<file path="config.mk">
export PLATFORM = asap7
export DESIGN_NAME = dp_layer_scheduler
export DESIGN_NICKNAME = d
export VERILOG_FILES = /design/src/rtl/dp_pkg.sv /design/src/rtl/dp_wait_counter.sv /design/src/rtl/dp_layer_scheduler.sv
export SDC_FILE = /design/constraint.sdc
export NUM_CORES = 1
export LEC_CHECK = 0
export ABC_AREA = 0
export BUFFER_PORTS_ARGS = -buffer_cell BUFx3_ASAP7_75t_R
export CAP_MARGIN = 20
export CORE_MARGIN = 2
export CORE_UTILIZATION = 37
export CORNER = BC
export CTS_CLUSTER_DIAMETER = 50
export DETAILED_ROUTE_END_ITERATION = 12
export PLACE_DENSITY = 0.68
export REMOVE_ABC_BUFFERS = 1
export SYNTH_ARGS = -nofsm -noshare
export SYNTH_HDL_FRONTEND = slang
export SYNTH_SLANG_ARGS = --single-unit
</file>
<file path="constraint.sdc">
# times in ps, capacitances in fF
create_clock -name clk -period 260 [get_ports clk]
set_clock_uncertainty 5 [all_clocks]
set_input_delay 0 -clock clk [delete_from_list [all_inputs] [get_ports clk]]
set_output_delay 0 -clock clk [all_outputs]
set_load 3 [all_outputs]
</file>
<file path="src/rtl/dp_pkg.sv">
// Shared constants for the dot-product layer scheduler and the DotProductSt engine.
package dp_pkg;

    localparam int DEF_PIXEL_N     = 10;
    localparam int DEF_WEIGHT_SIZE = 19;
    localparam int DEF_VAL_SIZE    = 26;
    localparam int DEF_PARALLEL    = 1;
    localparam int FPM_DELAY       = 5;
    localparam int FPA_DELAY       = 3;
    localparam int DEF_DP_LATENCY  = DEF_PIXEL_N / DEF_PARALLEL + FPM_DELAY + FPA_DELAY + 3;

    localparam logic [2:0] ST_IDLE  = 3'd0;
    localparam logic [2:0] ST_FETCH = 3'd1;
    localparam logic [2:0] ST_LOAD  = 3'd2;
    localparam logic [2:0] ST_RUN   = 3'd3;
    localparam logic [2:0] ST_OUT   = 3'd4;
    localparam logic [2:0] ST_DONE  = 3'd5;

    typedef enum logic [2:0] {
        IDLE  = ST_IDLE,
        FETCH = ST_FETCH,
        LOAD  = ST_LOAD,
        RUN   = ST_RUN,
        OUT   = ST_OUT,
        DONE  = ST_DONE
    } state_t;

endpackage

</file>
<file path="src/rtl/dp_wait_counter.sv">
// Loadable down-counter that times the engine's compute window; zero flags the last cycle.
module dp_wait_counter
    import dp_pkg::*;
#(
    parameter int CNT_W = $clog2(DEF_DP_LATENCY + 1)
) (
    input  logic             clk,
    input  logic             GlobalReset,
    input  logic             load,
    input  logic [CNT_W-1:0] load_val,
    input  logic             dec,
    output logic             zero
);

    logic [CNT_W-1:0] cnt;

    always_ff @(posedge clk) begin
        if (!GlobalReset) begin
            cnt <= '0;
        end else if (load) begin
            cnt <= load_val;
        end else if (dec && (cnt != '0)) begin
            cnt <= cnt - CNT_W'(1);
        end
    end

    assign zero = (cnt == '0);

endmodule

</file>
<file path="src/rtl/dp_layer_scheduler.sv">
// Walks one dot-product engine over every neuron of a layer: fetch weights, load, run, emit result.
module dp_layer_scheduler
    import dp_pkg::*;
#(
    parameter int PIXEL_N     = DEF_PIXEL_N,
    parameter int WEIGHT_SIZE = DEF_WEIGHT_SIZE,
    parameter int VAL_SIZE    = DEF_VAL_SIZE,
    parameter int NEUR_W      = 8,
    parameter int DP_LATENCY  = DEF_DP_LATENCY
) (
    input  logic                           clk,
    input  logic                           GlobalReset,
    input  logic                           start,
    input  logic [NEUR_W-1:0]              num_neurons,
    output logic                           busy,
    output logic                           w_rd_en,
    output logic [NEUR_W-1:0]              w_addr,
    input  logic [PIXEL_N*WEIGHT_SIZE-1:0] w_data,
    output logic                           dp_rst,
    output logic [PIXEL_N*WEIGHT_SIZE-1:0] dp_weights,
    input  logic [VAL_SIZE-1:0]            dp_value,
    output logic                           res_valid,
    input  logic                           res_ready,
    output logic [VAL_SIZE-1:0]            res_data,
    output logic [NEUR_W-1:0]              res_index,
    output logic                           done
);

    localparam int               CNT_W    = $clog2(DP_LATENCY + 1);
    localparam logic [CNT_W-1:0] CNT_INIT = CNT_W'(DP_LATENCY - 1);
    localparam logic [NEUR_W-1:0] IDX_ONE = NEUR_W'(1);

    state_t            state, state_n;
    logic [NEUR_W-1:0] n_reg, index, index_n;
    logic              latch_n, cnt_load, cnt_dec, cnt_zero;

    dp_wait_counter #(.CNT_W(CNT_W)) u_wait (
        .clk         (clk),
        .GlobalReset (GlobalReset),
        .load        (cnt_load),
        .load_val    (CNT_INIT),
        .dec         (cnt_dec),
        .zero        (cnt_zero)
    );

    always_comb begin
        state_n  = state;
        index_n  = index;
        latch_n  = 1'b0;
        cnt_load = 1'b0;
        cnt_dec  = 1'b0;
        case (state)
            IDLE: begin
                if (start) begin
                    if (num_neurons != '0) begin
                        state_n = FETCH;
                        index_n = '0;
                        latch_n = 1'b1;
                    end else begin
                        state_n = DONE;
                    end
                end
            end
            FETCH: state_n = LOAD;
            LOAD: begin
                cnt_load = 1'b1;
                state_n  = RUN;
            end
            RUN: begin
                if (cnt_zero) state_n = OUT;
                else          cnt_dec = 1'b1;
            end
            OUT: begin
                // res_valid is always high in OUT, so res_ready alone completes the handshake.
                if (res_ready) begin
                    if (index == n_reg - IDX_ONE) begin
                        state_n = DONE;
                    end else begin
                        index_n = index + IDX_ONE;
                        state_n = FETCH;
                    end
                end
            end
            DONE:    state_n = IDLE;
            default: state_n = IDLE;
        endcase
    end

    // Outputs are decoded from the next state so every port comes straight from a flop.
    always_ff @(posedge clk) begin
        if (!GlobalReset) begin
            state      <= IDLE;
            index      <= '0;
            n_reg      <= '0;
            busy       <= 1'b0;
            w_rd_en    <= 1'b0;
            w_addr     <= '0;
            dp_rst     <= 1'b1;
            dp_weights <= '0;
            res_valid  <= 1'b0;
            res_data   <= '0;
            res_index  <= '0;
            done       <= 1'b0;
        end else begin
            state     <= state_n;
            index     <= index_n;
            busy      <= (state_n != IDLE);
            w_rd_en   <= (state_n == FETCH);
            w_addr    <= index_n;
            dp_rst    <= (state_n != RUN);
            res_valid <= (state_n == OUT);
            done      <= (state_n == DONE);
            if (latch_n) n_reg <= num_neurons;
            if (state == LOAD) dp_weights <= w_data;
            if ((state == RUN) && cnt_zero) begin
                res_data  <= dp_value;
                res_index <= index;
            end
        end
    end

endmodule

</file>
Yosys cells after proc, flatten, opt, wreduce, memory -nomap -nowiden. Cells that the tools add are included.

$add $sub $neg: 3. Equality and inequality tests: 13. Mux-type cells: 19. Bitwise gates (word level): 1. Reduce and logical (&&, ||, !) cells: 11.

Operators by type and width (count): $mux 8 (4); $pmux 8 s2 (1); $mux 3 (5); $pmux 3 s5 (1); $mux 5 (2); $eq 3x3->1 const B (3); $add 8x1->8 const B (1); $eq 8x8->1 (1); $ne 2x2->1 const B (4); $reduce_bool 8->1 (1); $sub 8x1->8 const B (1); $eq 3x1->1 const B (2); $eq 3x2->1 const B (2); $mux 1 (6); $logic_not 5->1 (1); $reduce_and 5->1 (1); $reduce_bool 5->1 (1); $sub 5x1->5 const B (1); $reduce_bool 2->1 (2); $logic_not 3->1 (1); $ne 3x2->1 const B (1); $reduce_bool 3->1 (1); $logic_and 1x1->1 (2); $reduce_or 2->1 (1); $not 1->1 (1).

Bits in registers: 253. Input bits: 228. Output and inout port bits: 237. Logic and storage cells: 60.

Depth between registers and ports, before layout. Gate-level depths: netlist (run 1).

Depth in word-level cells: 6. Gate-level depth with buffers: 8. Depth with buffers taken out: 7.

Hierarchy. Synthesis (run 1) repeated with hierarchy kept, for this count alone.

Cell total of the unflattened synthesis: 1185. Area total of the unflattened synthesis: 153.061 um2.

By module, submodules not included: dp_layer_scheduler (times used 1, cells an instance 1154, area an instance 149.080 um2, sequential area each 72.317 um2); dp_wait_counter (times used 1, cells an instance 31, area an instance 3.980 um2, sequential area each 1.458 um2).

Worst setup path before layout (run 1). No wires, ideal clock.

Kind: register to register. Start: register u_wait.cnt[0] (netlist name). End: register index[1]. Library setup time: 15.3 ps. Arrival time: 200.3 ps. Path slack: 39.4 ps. Cell stages (with the launch flop): 9. Path buffers: 1. Cells stage by stage: DFFHQNx1 > AND4x1 > AND3x1 > AND2x4 > AOI21x1 > NAND2x2 > BUFx6f > AO32x1 > AO32x2.

RTL lines: end signal: assignment (line dp_layer_scheduler.sv:106) `index <= index_n;`; end: declaration (line dp_layer_scheduler.sv:34) `logic [NEUR_W-1:0] n_reg, index, index_n;`.

Worst setup path in the final report (run 1).
Start: register state[1]. End: register dp_weights[137].

Cells in the longest elaborated chain, start to end: 1.

Ends and longest elaborated chain: start: declaration (line dp_layer_scheduler.sv:33) `state_t state, state_n;`; start signal: assignment (line dp_layer_scheduler.sv:105) `state <= state_n;`; $eq 3x2->1 (line dp_layer_scheduler.sv:114) `if (state == LOAD) dp_weights <= w_data;`; end signal: assignment (line dp_layer_scheduler.sv:114); end: declaration (line dp_layer_scheduler.sv:20) `output logic [PIXEL_N*WEIGHT_SIZE-1:0] dp_weights,`.

Every way passes these cells. A chain may end at the register's enable or synchronous reset.

==> results.txt, run 1 <==
status: finished with violations
failing checks: hold timing
initial drt markers: 368
leak pwr: 0.189 µW
ant diodes: 0
first-pass GRT wire length: 7280 µm
vias per cell: 6.31
fin crit share: 99.4%
die area: 583 µm²
total power: 4570 µW
main combinational cell family by area after synthesis: compound AO/OA/AOI/OAI gates
Area Growth Syn to Fin: 69.5%
max_slew headroom: 63.7%
Max clock buf depth: 3
Final setup viols: 0
Worst Tran Pin Value: 116 ps
Seq cells post-synth: 253
final WL: 5650 µm
Max rail drop VDD: 6.48 mV
Mean Syn Cell Area: 0.130 µm²
Post-Syn Area: 150 µm²
global-route usage over all layers: 9.63%
Clk pin slew, worst setup/hold paths: 12 ps
power per cell area: 18000 nW/µm²
fraction of the mapped netlist area in adder cells: 0%
worst-skew pair later-pin latency: 76 ps
DRT M2 WL: 1680 µm
final setup TNS: 0 ps
Reg2Reg Depth: 8
simple-gate share of the synthesized area: 15.9%
number of I/O pins: 465
crit end category: flop
leading cell types in the layout, fill and taps excluded: BUFx2 (789), BUFx3 (478), DFFHQNx1 (253)
worst hold slack: -45.2 ps
Crit path arrival time: 324 ps
share of cells above drive strength 1: 74.7%
M4 wire len: 819 µm
critical path fanouts, max: 66
Warnings, synthesis: 1
post-synthesis xor/xnor area fraction: 1.29%
dpl cells: 1702
Peak Freq: 3.87 GHz
fin cells: 2527
worst hold path type: in -> reg
Die X: 24.1 µm
Synth Instances: 1155
Post-CTS Setup Bufs: 0
largest net degree at the start of global routing: 67
post-synthesis sequential area ratio: 49.1%
final core utilization: 63.4%
CTS H-tree depth: 1
CORE AREA: 401 µm²
post-synthesis compound-gate area fraction: 22.2%
max reg flops: 190
CTS tree: built
Critical Path Start Type: flop
Final min period: 259 ps
Largest Register: dp_weights
CTS root buf: BUFx4
Distinct cells, synth: 33
CP required: 325 ps
port bufs: 464
Routed WL per cell: 2.24 µm
CP Class: reg -> reg
DR WL M3: 2710 µm
nets: 2590
num rows: 74
dpl hpwl: 3390 µm
gr ovfl total: 0
Num CTS Buffers: 31
fill count: 1636
clock sink count: 253
routability cong.: 0.590
DRT Pass-1 Iters: 4
chip height: 24.1 µm
Initial Util: 37.4%
Post-DRT Antenna Nets: 0
final count of hold timing violations: 93
vias in the first global route: 13195
largest registers: dp_weights: 190 flops, res_data: 26 flops
commonest non-fill, non-tap cell in the layout: BUFx2
Remaining DRCs: 0
max-cap violation count: 0
hold depth: 3
fin. max-slew vios: 0
DR vias: 15940
per-stage QoR:
stage / worst slack (ps) / cell area [µm²]
2_1_floorplan: -240 / 144
3_3_place_gp: 24.0 / 191
3_5_place_dp: 23.2 / 191
4_1_cts: 15.4 / 224
5_1_grt: -0.00322 / 255
6_report: 1.46 / 255
repair_timing:
action | in CTS | in global routing
gates resized for setup | 0 | 1
hold endpoints to repair | 241 | 233
hold buffers | 352 | 423
endpoints found under the setup margin | 0 | 14
area by class of cell:
class	instances	area, µm²	area share, %
Clock buffer	49	6.81	2.67
Clock inverter	1	0.0729	0.0286
Inverter	246	10.8	4.23
Multi-Input combinational cell	570	59.5	23.4
Sequential cell	253	73.8	29.0
Tap cell	148	4.32	1.70
Timing Repair Buffer	1260	99.3	39.0
where the power goes:
group          internal, µW  switching [µW]  leakage [µW]  total, µW
sequential             1770            64.3        0.0413       1830
clock                   639             528       0.00564       1170
combinational           890             685         0.142       1580
cell families after synthesis:
family	count (synthesis)
DFF	253
xor gates and xnor gates	12
AOI/OAI and AO/OA	292
and+or+nand+nor	266
buffers and inverters	332
worst paths after layout:
path / slack, ps / to / start
worst min-delay path: -45 / dp_weights[104] / w_data[104]
worst max register to register: 1 / dp_weights[137] / state[1]
worst min register to register: 47 / res_index[6] / res_index[6]
worst max-delay path: 1 / dp_weights[137] / state[1]
critical path, stage by stage, from the launching register on:
cell and delay, ps:
DFFHQNx1 42, INVx1 19, AND2x4 23, NAND2x2 14, BUFx6f 23, OR2x2 35
BUFx2 14, OA211x2 24, BUFx2 15
synthesized netlist by cell type, drive strengths merged:
library cell  number  area share (%)
AND2              11            0.68
AND3              11            0.64
AND4               8            0.54
AND5               4            0.43
AO21              28             1.6
AO22               2            0.17
AO221              2            0.20
AO32              12            0.98
AOI21              4            0.31
AOI211             1            0.12
BUF               86             4.2
DFFHQN           253              49
INV              246             7.2
NAND2             22             1.3
NAND3              1            0.11
NOR2               5            0.29
OA21               7            0.48
OA211            234              18
OAI21              1           0.078
OAI22              1           0.097
OR2              195              11
OR3                6            0.35
OR4                3            0.20
XNOR2             10             1.1
XOR2               2            0.21
layer usage:
layer | part of all wire [%] | global-route usage, % | up-vias
M7 | 0.035 | 0 | -
M6 | 0 | 0 | 2
M5 | 7.8 | 5.58 | 2
M4 | 14 | 6.40 | 362
M3 | 48 | 18.1 | 1315
M2 | 30 | 17.7 | 8088
M1 | - | - | 6171
Note: power is estimated with default switching activity, not from simulation.
==> run 2, diff against run 1 <==
--- a/config.mk
+++ b/config.mk
@@ -13,6 +13,7 @@
 export CORNER = BC
 export CTS_CLUSTER_DIAMETER = 50
 export DETAILED_ROUTE_END_ITERATION = 12
+export MAX_ROUTING_LAYER = M5
 export PLACE_DENSITY = 0.68
 export REMOVE_ABC_BUFFERS = 1
 export SYNTH_ARGS = -nofsm -noshare
==> run 2 against run 1 <==
  * The flow still finishes with violations (hold timing)
  * Cell count rose by 0.51%
  * Via count fell by 0.60%
  * Clock-buffer cell count rose by 7
  * Clock power rose by 14%
  * Register-to-register slack improved by 12 ps
  * Critical path depth did not move
  * Cell area rose by 0.73%
  * Flip-flop and latch count did not move
==> results.txt, run 2 (synthesized netlist as in run 1, its figures left out) <==
status: finished with violations (unchanged)
failing checks: hold timing (unchanged)
DRT Pass-1 Iters: 6 (was 4)
Final setup viols: 0 (unchanged)
Area Growth Syn to Fin: 70.8% (was 69.5%)
share of cells above drive strength 1: 74.9% (was 74.7%)
worst-skew pair later-pin latency: 76 ps (about the same)
CP Class: reg -> reg (unchanged)
final count of hold timing violations: 83 (was 93)
Die X: 24.1 µm (unchanged)
Largest Register: dp_weights (unchanged)
critical path fanouts, max: 44 (was 66)
commonest non-fill, non-tap cell in the layout: BUFx2 (unchanged)
Pint: 3440 µW (was 3300 µW)
max-cap violation count: 0 (unchanged)
initial drt markers: 405 (was 368)
largest net degree at the start of global routing: 48 (was 67)
gr ovfl total: 0 (unchanged)
first-pass GRT wire length: 7060 µm (was 7280 µm)
Post-DP Area: 191 µm² (about the same)
max_slew headroom: 73.2% (was 63.7%)
fill count: 1621 (was 1636)
fin crit share: 95.0% (was 99.4%)
Final min period: 247 ps (was 259 ps)
Worst Tran Pin Value: 85.9 ps (was 116 ps)
Crit path arrival time: 311 ps (was 324 ps)
fin. max-slew vios: 0 (unchanged)
global-route usage over all layers: 12.3% (was 9.63%)
Remaining DRCs: 0 (unchanged)
CTS tree: built (unchanged)
post-CTS sizing: 0 (unchanged)
dpl hpwl: 3390 µm (about the same)
unrepaired setup endpoints after global routing: false
Critical Path Start Type: flop (unchanged)
max reg flops: 190 (unchanged)
clock sink count: 253 (unchanged)
routability cong.: 0.646 (was 0.590)
CTS H-tree depth: 1 (unchanged)
worst hold slack: -43.4 ps (was -45.2 ps)
num rows: 74 (unchanged)
largest registers: dp_weights: 190 flops, res_data: 26 flops (unchanged)
power per cell area: 18500 nW/µm² (was 18000 nW/µm²)
Max clock buf depth: 3 (unchanged)
post-route design area: 256 µm² (was 255 µm²)
Clk pin slew, worst setup/hold paths: 13 ps (was 12 ps)
Routed WL per cell: 2.20 µm (was 2.24 µm)
Comb pwr share: 33.3% (was 34.4%)
CTS root buf: BUFx4 (unchanged)
worst hold path type: in -> reg (unchanged)
leak pwr: 0.191 µW (was 0.189 µW)
vias in the first global route: 12968 (was 13195)
sw frac: 27.4% (was 27.9%)
nets: 2596 (was 2590)
number of I/O pins: 465 (unchanged)
leading cell types in the layout, fill and taps excluded: BUFx2 (792), BUFx3 (480), DFFHQNx1 (253) (was BUFx2 (789), BUFx3 (478), DFFHQNx1 (253))
CORE AREA: 401 µm² (unchanged)
ant diodes: 0 (unchanged)
final setup TNS: 0 ps (unchanged)
Peak Freq: 4.05 GHz (was 3.87 GHz)
Post-DRT Antenna Nets: 0 (unchanged)
Seq pwr share: 38.6% (was 40.1%)
port bufs: 464 (unchanged)
final WL: 5590 µm (was 5650 µm)
crit end category: flop (unchanged)
CP required: 324 ps (was 325 ps)
die area: 583 µm² (unchanged)
clock share of power: 28.1% (was 25.5%)
vias per cell: 6.24 (was 6.31)
Sw Pwr: 1300 µW (was 1280 µW)
DR vias: 15845 (was 15940)
Initial Util: 37.4% (unchanged)
Num CTS Buffers: 30 (was 31)
Max rail drop VDD: 6.54 mV (was 6.48 mV)
chip height: 24.1 µm (unchanged)
==> run 2: changes by cell type in the layout (fill, tap and decap cells not counted), sizes merged <==
| cell | change |
|---|---|
| BUF | +14 |
| INV | -1 |
==> run 2: power by group through the flow <==
stage	clock (µW)	sequential (µW)	combinational, µW
final	1330	1830	1580
after CTS	1340	1830	1350
after global routing	1390	1840	1630
after floorplan	0	1870	822
after global placement	0	1870	1170
after detailed placement	0	1870	1180
==> run 2: final timing paths <==
path | startpoint | to | slack, ps | cells past startpoint
worst max-delay path | state[1] | dp_weights[171] | 13 | 8
worst min-delay path | w_data[96] | dp_weights[96] | -43 | 3
worst max register to register | state[1] | dp_weights[171] | 13 | 8
worst min register to register | dp_weights[92] | dp_weights[92] | 47 | 2
==> run 2: repair_timing <==
item,CTS,global route
hold buffers,355,425
endpoints found under the hold margin,245,243
endpoints found under the setup margin,0,0
setup buffers,0,0
==> run 2: area by class of cell <==
type | count | area (µm²) | area share [%]
Multi-Input combinational cell | 570 | 59.4 | 23.2
Clock buffer | 56 | 8.27 | 3.22
Inverter | 246 | 10.8 | 4.20
Sequential cell | 253 | 73.8 | 28.8
Tap cell | 148 | 4.32 | 1.68
Timing Repair Buffer | 1267 | 99.9 | 38.9
==> run 2: worst max-delay path: stages, from the launching register on <==
cell and delay (ps):
DFFHQNx1 44, INVx1 18, AND2x2 27, NAND2x2 26, BUFx6f 31, OR2x2 25
BUFx2 13, OA211x2 25, BUFx2 15
==> run 2: per-stage QoR <==
| stage | hold WS [ps] | setup WS [ps] | std cells | total power, µW | util (%) |
|---|---|---|---|---|---|
| floorplan | -10.4 | -240 | 1069 | 2690 | - |
| global placement | 16.7 | 24.0 | 1704 | 3050 | 47.7 |
| detailed placement | 16.7 | 23.2 | 1704 | 3050 | 47.7 |
| CTS | -49.9 | 19.2 | 2115 | 4510 | 56.2 |
| global route | -50.0 | 3.86 | 2540 | 4860 | 63.9 |
| finish | -43.4 | 13.0 | 2540 | 4740 | 63.9 |
==> run 2: routing by layer <==
metal	up-vias	routed length [µm]	track usage, %
M2	8094	1690	17.3
M7	-	0	-
M6	0	0	-
M4	353	770	6.47
M1	6189	-	-
M3	1209	2660	17.9
M5	0	470	5.13
==> run 3, diff against run 2 <==
--- a/config.mk
+++ b/config.mk
@@ -15,6 +15,7 @@
 export DETAILED_ROUTE_END_ITERATION = 12
 export MAX_ROUTING_LAYER = M5
 export PLACE_DENSITY = 0.68
+export RECOVER_POWER = 25
 export REMOVE_ABC_BUFFERS = 1
 export SYNTH_ARGS = -nofsm -noshare
 export SYNTH_HDL_FRONTEND = slang
==> constraint.sdc (replaced) <==
# times in ps, capacitances in fF
create_clock -name clk -period 285 [get_ports clk]
set_clock_uncertainty 5 [all_clocks]
set_input_delay 0 -clock clk [delete_from_list [all_inputs] [get_ports clk]]
set_output_delay 0 -clock clk [all_outputs]
set_load 5 [all_outputs]
==> run 3 against run 2 <==
  * Worst hold slack got worse by 1.9 ps
  * Core utilization fell by 0.54 points
  * Total power fell by 7.5%
  * First-iteration DRC count rose by 1.5%
  * Clock power fell by 11%
  * Global-route usage rose by 0.29 points
  * The flow still finishes with violations (hold timing)
  * Setup slack improved by 0.18 ps
  * Combinational power fell by 4%
  * Cell count barely moved
  * Die area did not move
  * Non-clock buffer count did not move
  * Flip-flop and latch count did not move
==> results.txt, run 3 (synthesized netlist as in run 1, its figures left out) <==
first-pass GRT wire length: 7280 µm (was 7060 µm)
Max rail drop VDD: 6.82 mV (was 6.54 mV)
leak pwr: 0.187 µW (was 0.191 µW)
DR WL M3: 2730 µm (was 2660 µm)
Post-CTS Setup Bufs: 0 (unchanged)
initial drt markers: 411 (was 405)
fin cells: 2539 (was 2540)
CP Class: reg -> reg (unchanged)
fill count: 1747 (was 1621)
Sw Pwr: 1300 µW (about the same)
Pint: 3080 µW (was 3440 µW)
leading cell types in the layout, fill and taps excluded: BUFx2 (913), BUFx3 (360), DFFHQNx1 (253) (was BUFx2 (792), BUFx3 (480), DFFHQNx1 (253))
port bufs: 464 (unchanged)
fin. max-slew vios: 0 (unchanged)
clock share of power: 27.2% (was 28.1%)
share of cells above drive strength 1: 74.9% (about the same)
Final setup viols: 0 (unchanged)
M4 wire len: 761 µm (was 770 µm)
Remaining DRCs: 0 (unchanged)
final WL: 5750 µm (was 5590 µm)
post-CTS sizing: 0 (unchanged)
Post-DRT Antenna Nets: 0 (unchanged)
failing checks: hold timing (unchanged)
worst-skew pair later-pin latency: 78 ps (was 76 ps)
Largest Register: dp_weights (unchanged)
worst hold slack: -45.3 ps (was -43.4 ps)
final count of hold timing violations: 89 (was 83)
status: finished with violations (unchanged)
multi-input logic area: 59.4 µm² (unchanged)
num rows: 74 (unchanged)
PnR worst setup slack: 13.2 ps (was 13.0 ps)
chip height: 24.1 µm (unchanged)
gr ovfl total: 0 (unchanged)
storage element area: 73.8 µm² (unchanged)
vias in the first global route: 13178 (was 12968)
Clk pin slew, worst setup/hold paths: 12 ps (was 13 ps)
CTS H-tree depth: 1 (unchanged)
Peak Freq: 3.68 GHz (was 4.05 GHz)
routability cong.: 0.636 (was 0.646)
Critical Path Start Type: flop (unchanged)
Final min period: 272 ps (was 247 ps)
Max clock buf depth: 3 (unchanged)
Comb pwr share: 34.7% (was 33.3%)
clock sink count: 253 (unchanged)
Max stage delay on crit path: 48 ps (was 44 ps)
number of I/O pins: 465 (unchanged)
ant diodes: 0 (unchanged)
DR vias: 16047 (was 15845)
max reg flops: 190 (unchanged)
DRT Pass-1 Iters: 4 (was 6)
Initial Util: 37.4% (unchanged)
Routed WL per cell: 2.27 µm (was 2.20 µm)
Seq pwr share: 38.2% (was 38.6%)
CTS tree: built (unchanged)
dpl hpwl: 3420 µm (was 3390 µm)
cts hold-fix bufs: 356 (was 355)
unrepaired setup endpoints after global routing: false (unchanged)
Num CTS Buffers: 31 (was 30)
critical path fanouts, max: 22 (was 44)
Post-Place Worst Slack: 27.9 ps (was 23.2 ps)
CP max-delay cell: DFFHQNx1 (unchanged)
Most Frequent Cell on Critical Path: BUFx2 (unchanged)
sw frac: 29.7% (was 27.4%)
commonest non-fill, non-tap cell in the layout: BUFx2 (unchanged)
power per cell area: 17200 nW/µm² (was 18500 nW/µm²)
CP required: 345 ps (was 324 ps)
Worst Tran Pin Value: 188 ps (was 85.9 ps)
crit path cell chain: AND4x1, AND3x1, AND2x4, AOI21x1, NAND2x2, AO22x1, BUFx2, AND2x2, BUFx2 (was INVx1, AND2x2, NAND2x2, BUFx6f, OR2x2, BUFx2, OA211x2, BUFx2)
Crit path arrival time: 332 ps (was 311 ps)
vias per cell: 6.32 (was 6.24)
die area: 583 µm² (unchanged)
fin crit share: 95.4% (was 95.0%)
DRT M2 WL: 1780 µm (was 1690 µm)
max-cap violation count: 0 (unchanged)
nets: 2597 (was 2596)
crit end category: flop (unchanged)
Die X: 24.1 µm (unchanged)
largest net degree at the start of global routing: 63 (was 48)
CTS root buf: BUFx4 (unchanged)
final core utilization: 63.3% (was 63.9%)
dpl cells: 1704 (unchanged)
CORE AREA: 401 µm² (unchanged)
max_slew headroom: 41.3% (was 73.2%)
Area Growth Syn to Fin: 69.3% (was 70.8%)
global-route usage over all layers: 12.6% (was 12.3%)
largest registers: dp_weights: 190 flops, res_data: 26 flops (unchanged)
worst hold path type: in -> reg (unchanged)
## run 3: worst paths after layout
| kind | from | end | slack [ps] | cells after the start |
|---|---|---|---|---|
| worst min register to register | dp_weights[90] | dp_weights[90] | 47 | 2 |
| worst max register to register | u_wait.cnt[0] | n_reg[1] | 13 | 9 |
| worst max-delay path | u_wait.cnt[0] | n_reg[1] | 13 | 9 |
| worst min-delay path | w_data[29] | dp_weights[29] | -45 | 3 |
## run 3: cell type report
class	count	area share, %
Inverter	246	4.23
Clock inverter	2	0.0573
Tap cell	148	1.70
Clock buffer	53	3.09
Timing Repair Buffer	1267	38.5
Multi-Input combinational cell	570	23.4
Sequential cell	253	29.0
## run 3: per-stage QoR
step / TNS [ps] / area, µm² / power (µW)
after floorplan: -42436 / 144 / 2560
after global placement: 0 / 191 / 2890
after detailed placement: 0 / 191 / 2890
after CTS: 0 / 225 / 4190
after global routing: 0 / 254 / 4490
final: 0 / 254 / 4380
## run 3: critical path: cells and delay by family (launching register included)
family	cells	cell delay (ps)
AO/OA/AOI/OAI	2	40
buffers and inverters	2	26
flip-flops	1	48
AND/OR/NAND/NOR	5	130
## run 3: metal layers
layer  part of all wire [%]  track usage (%)  vias to the layer above
M5                      8.3             5.69                        0
M2                       31             18.1                     8222
M7                        0                -                        -
M6                        0                -                        0
M3                       47             18.0                     1286
M1                        -                -                     6189
M4                       13             6.24                      350
## run 3: power by group through the flow
stage	logic, µW	clock network [µW]	registers, µW
floorplan	857	0	1700
global placement	1180	0	1710
detailed placement	1180	0	1710
CTS	1330	1190	1670
global route	1570	1240	1680
finish	1520	1190	1670
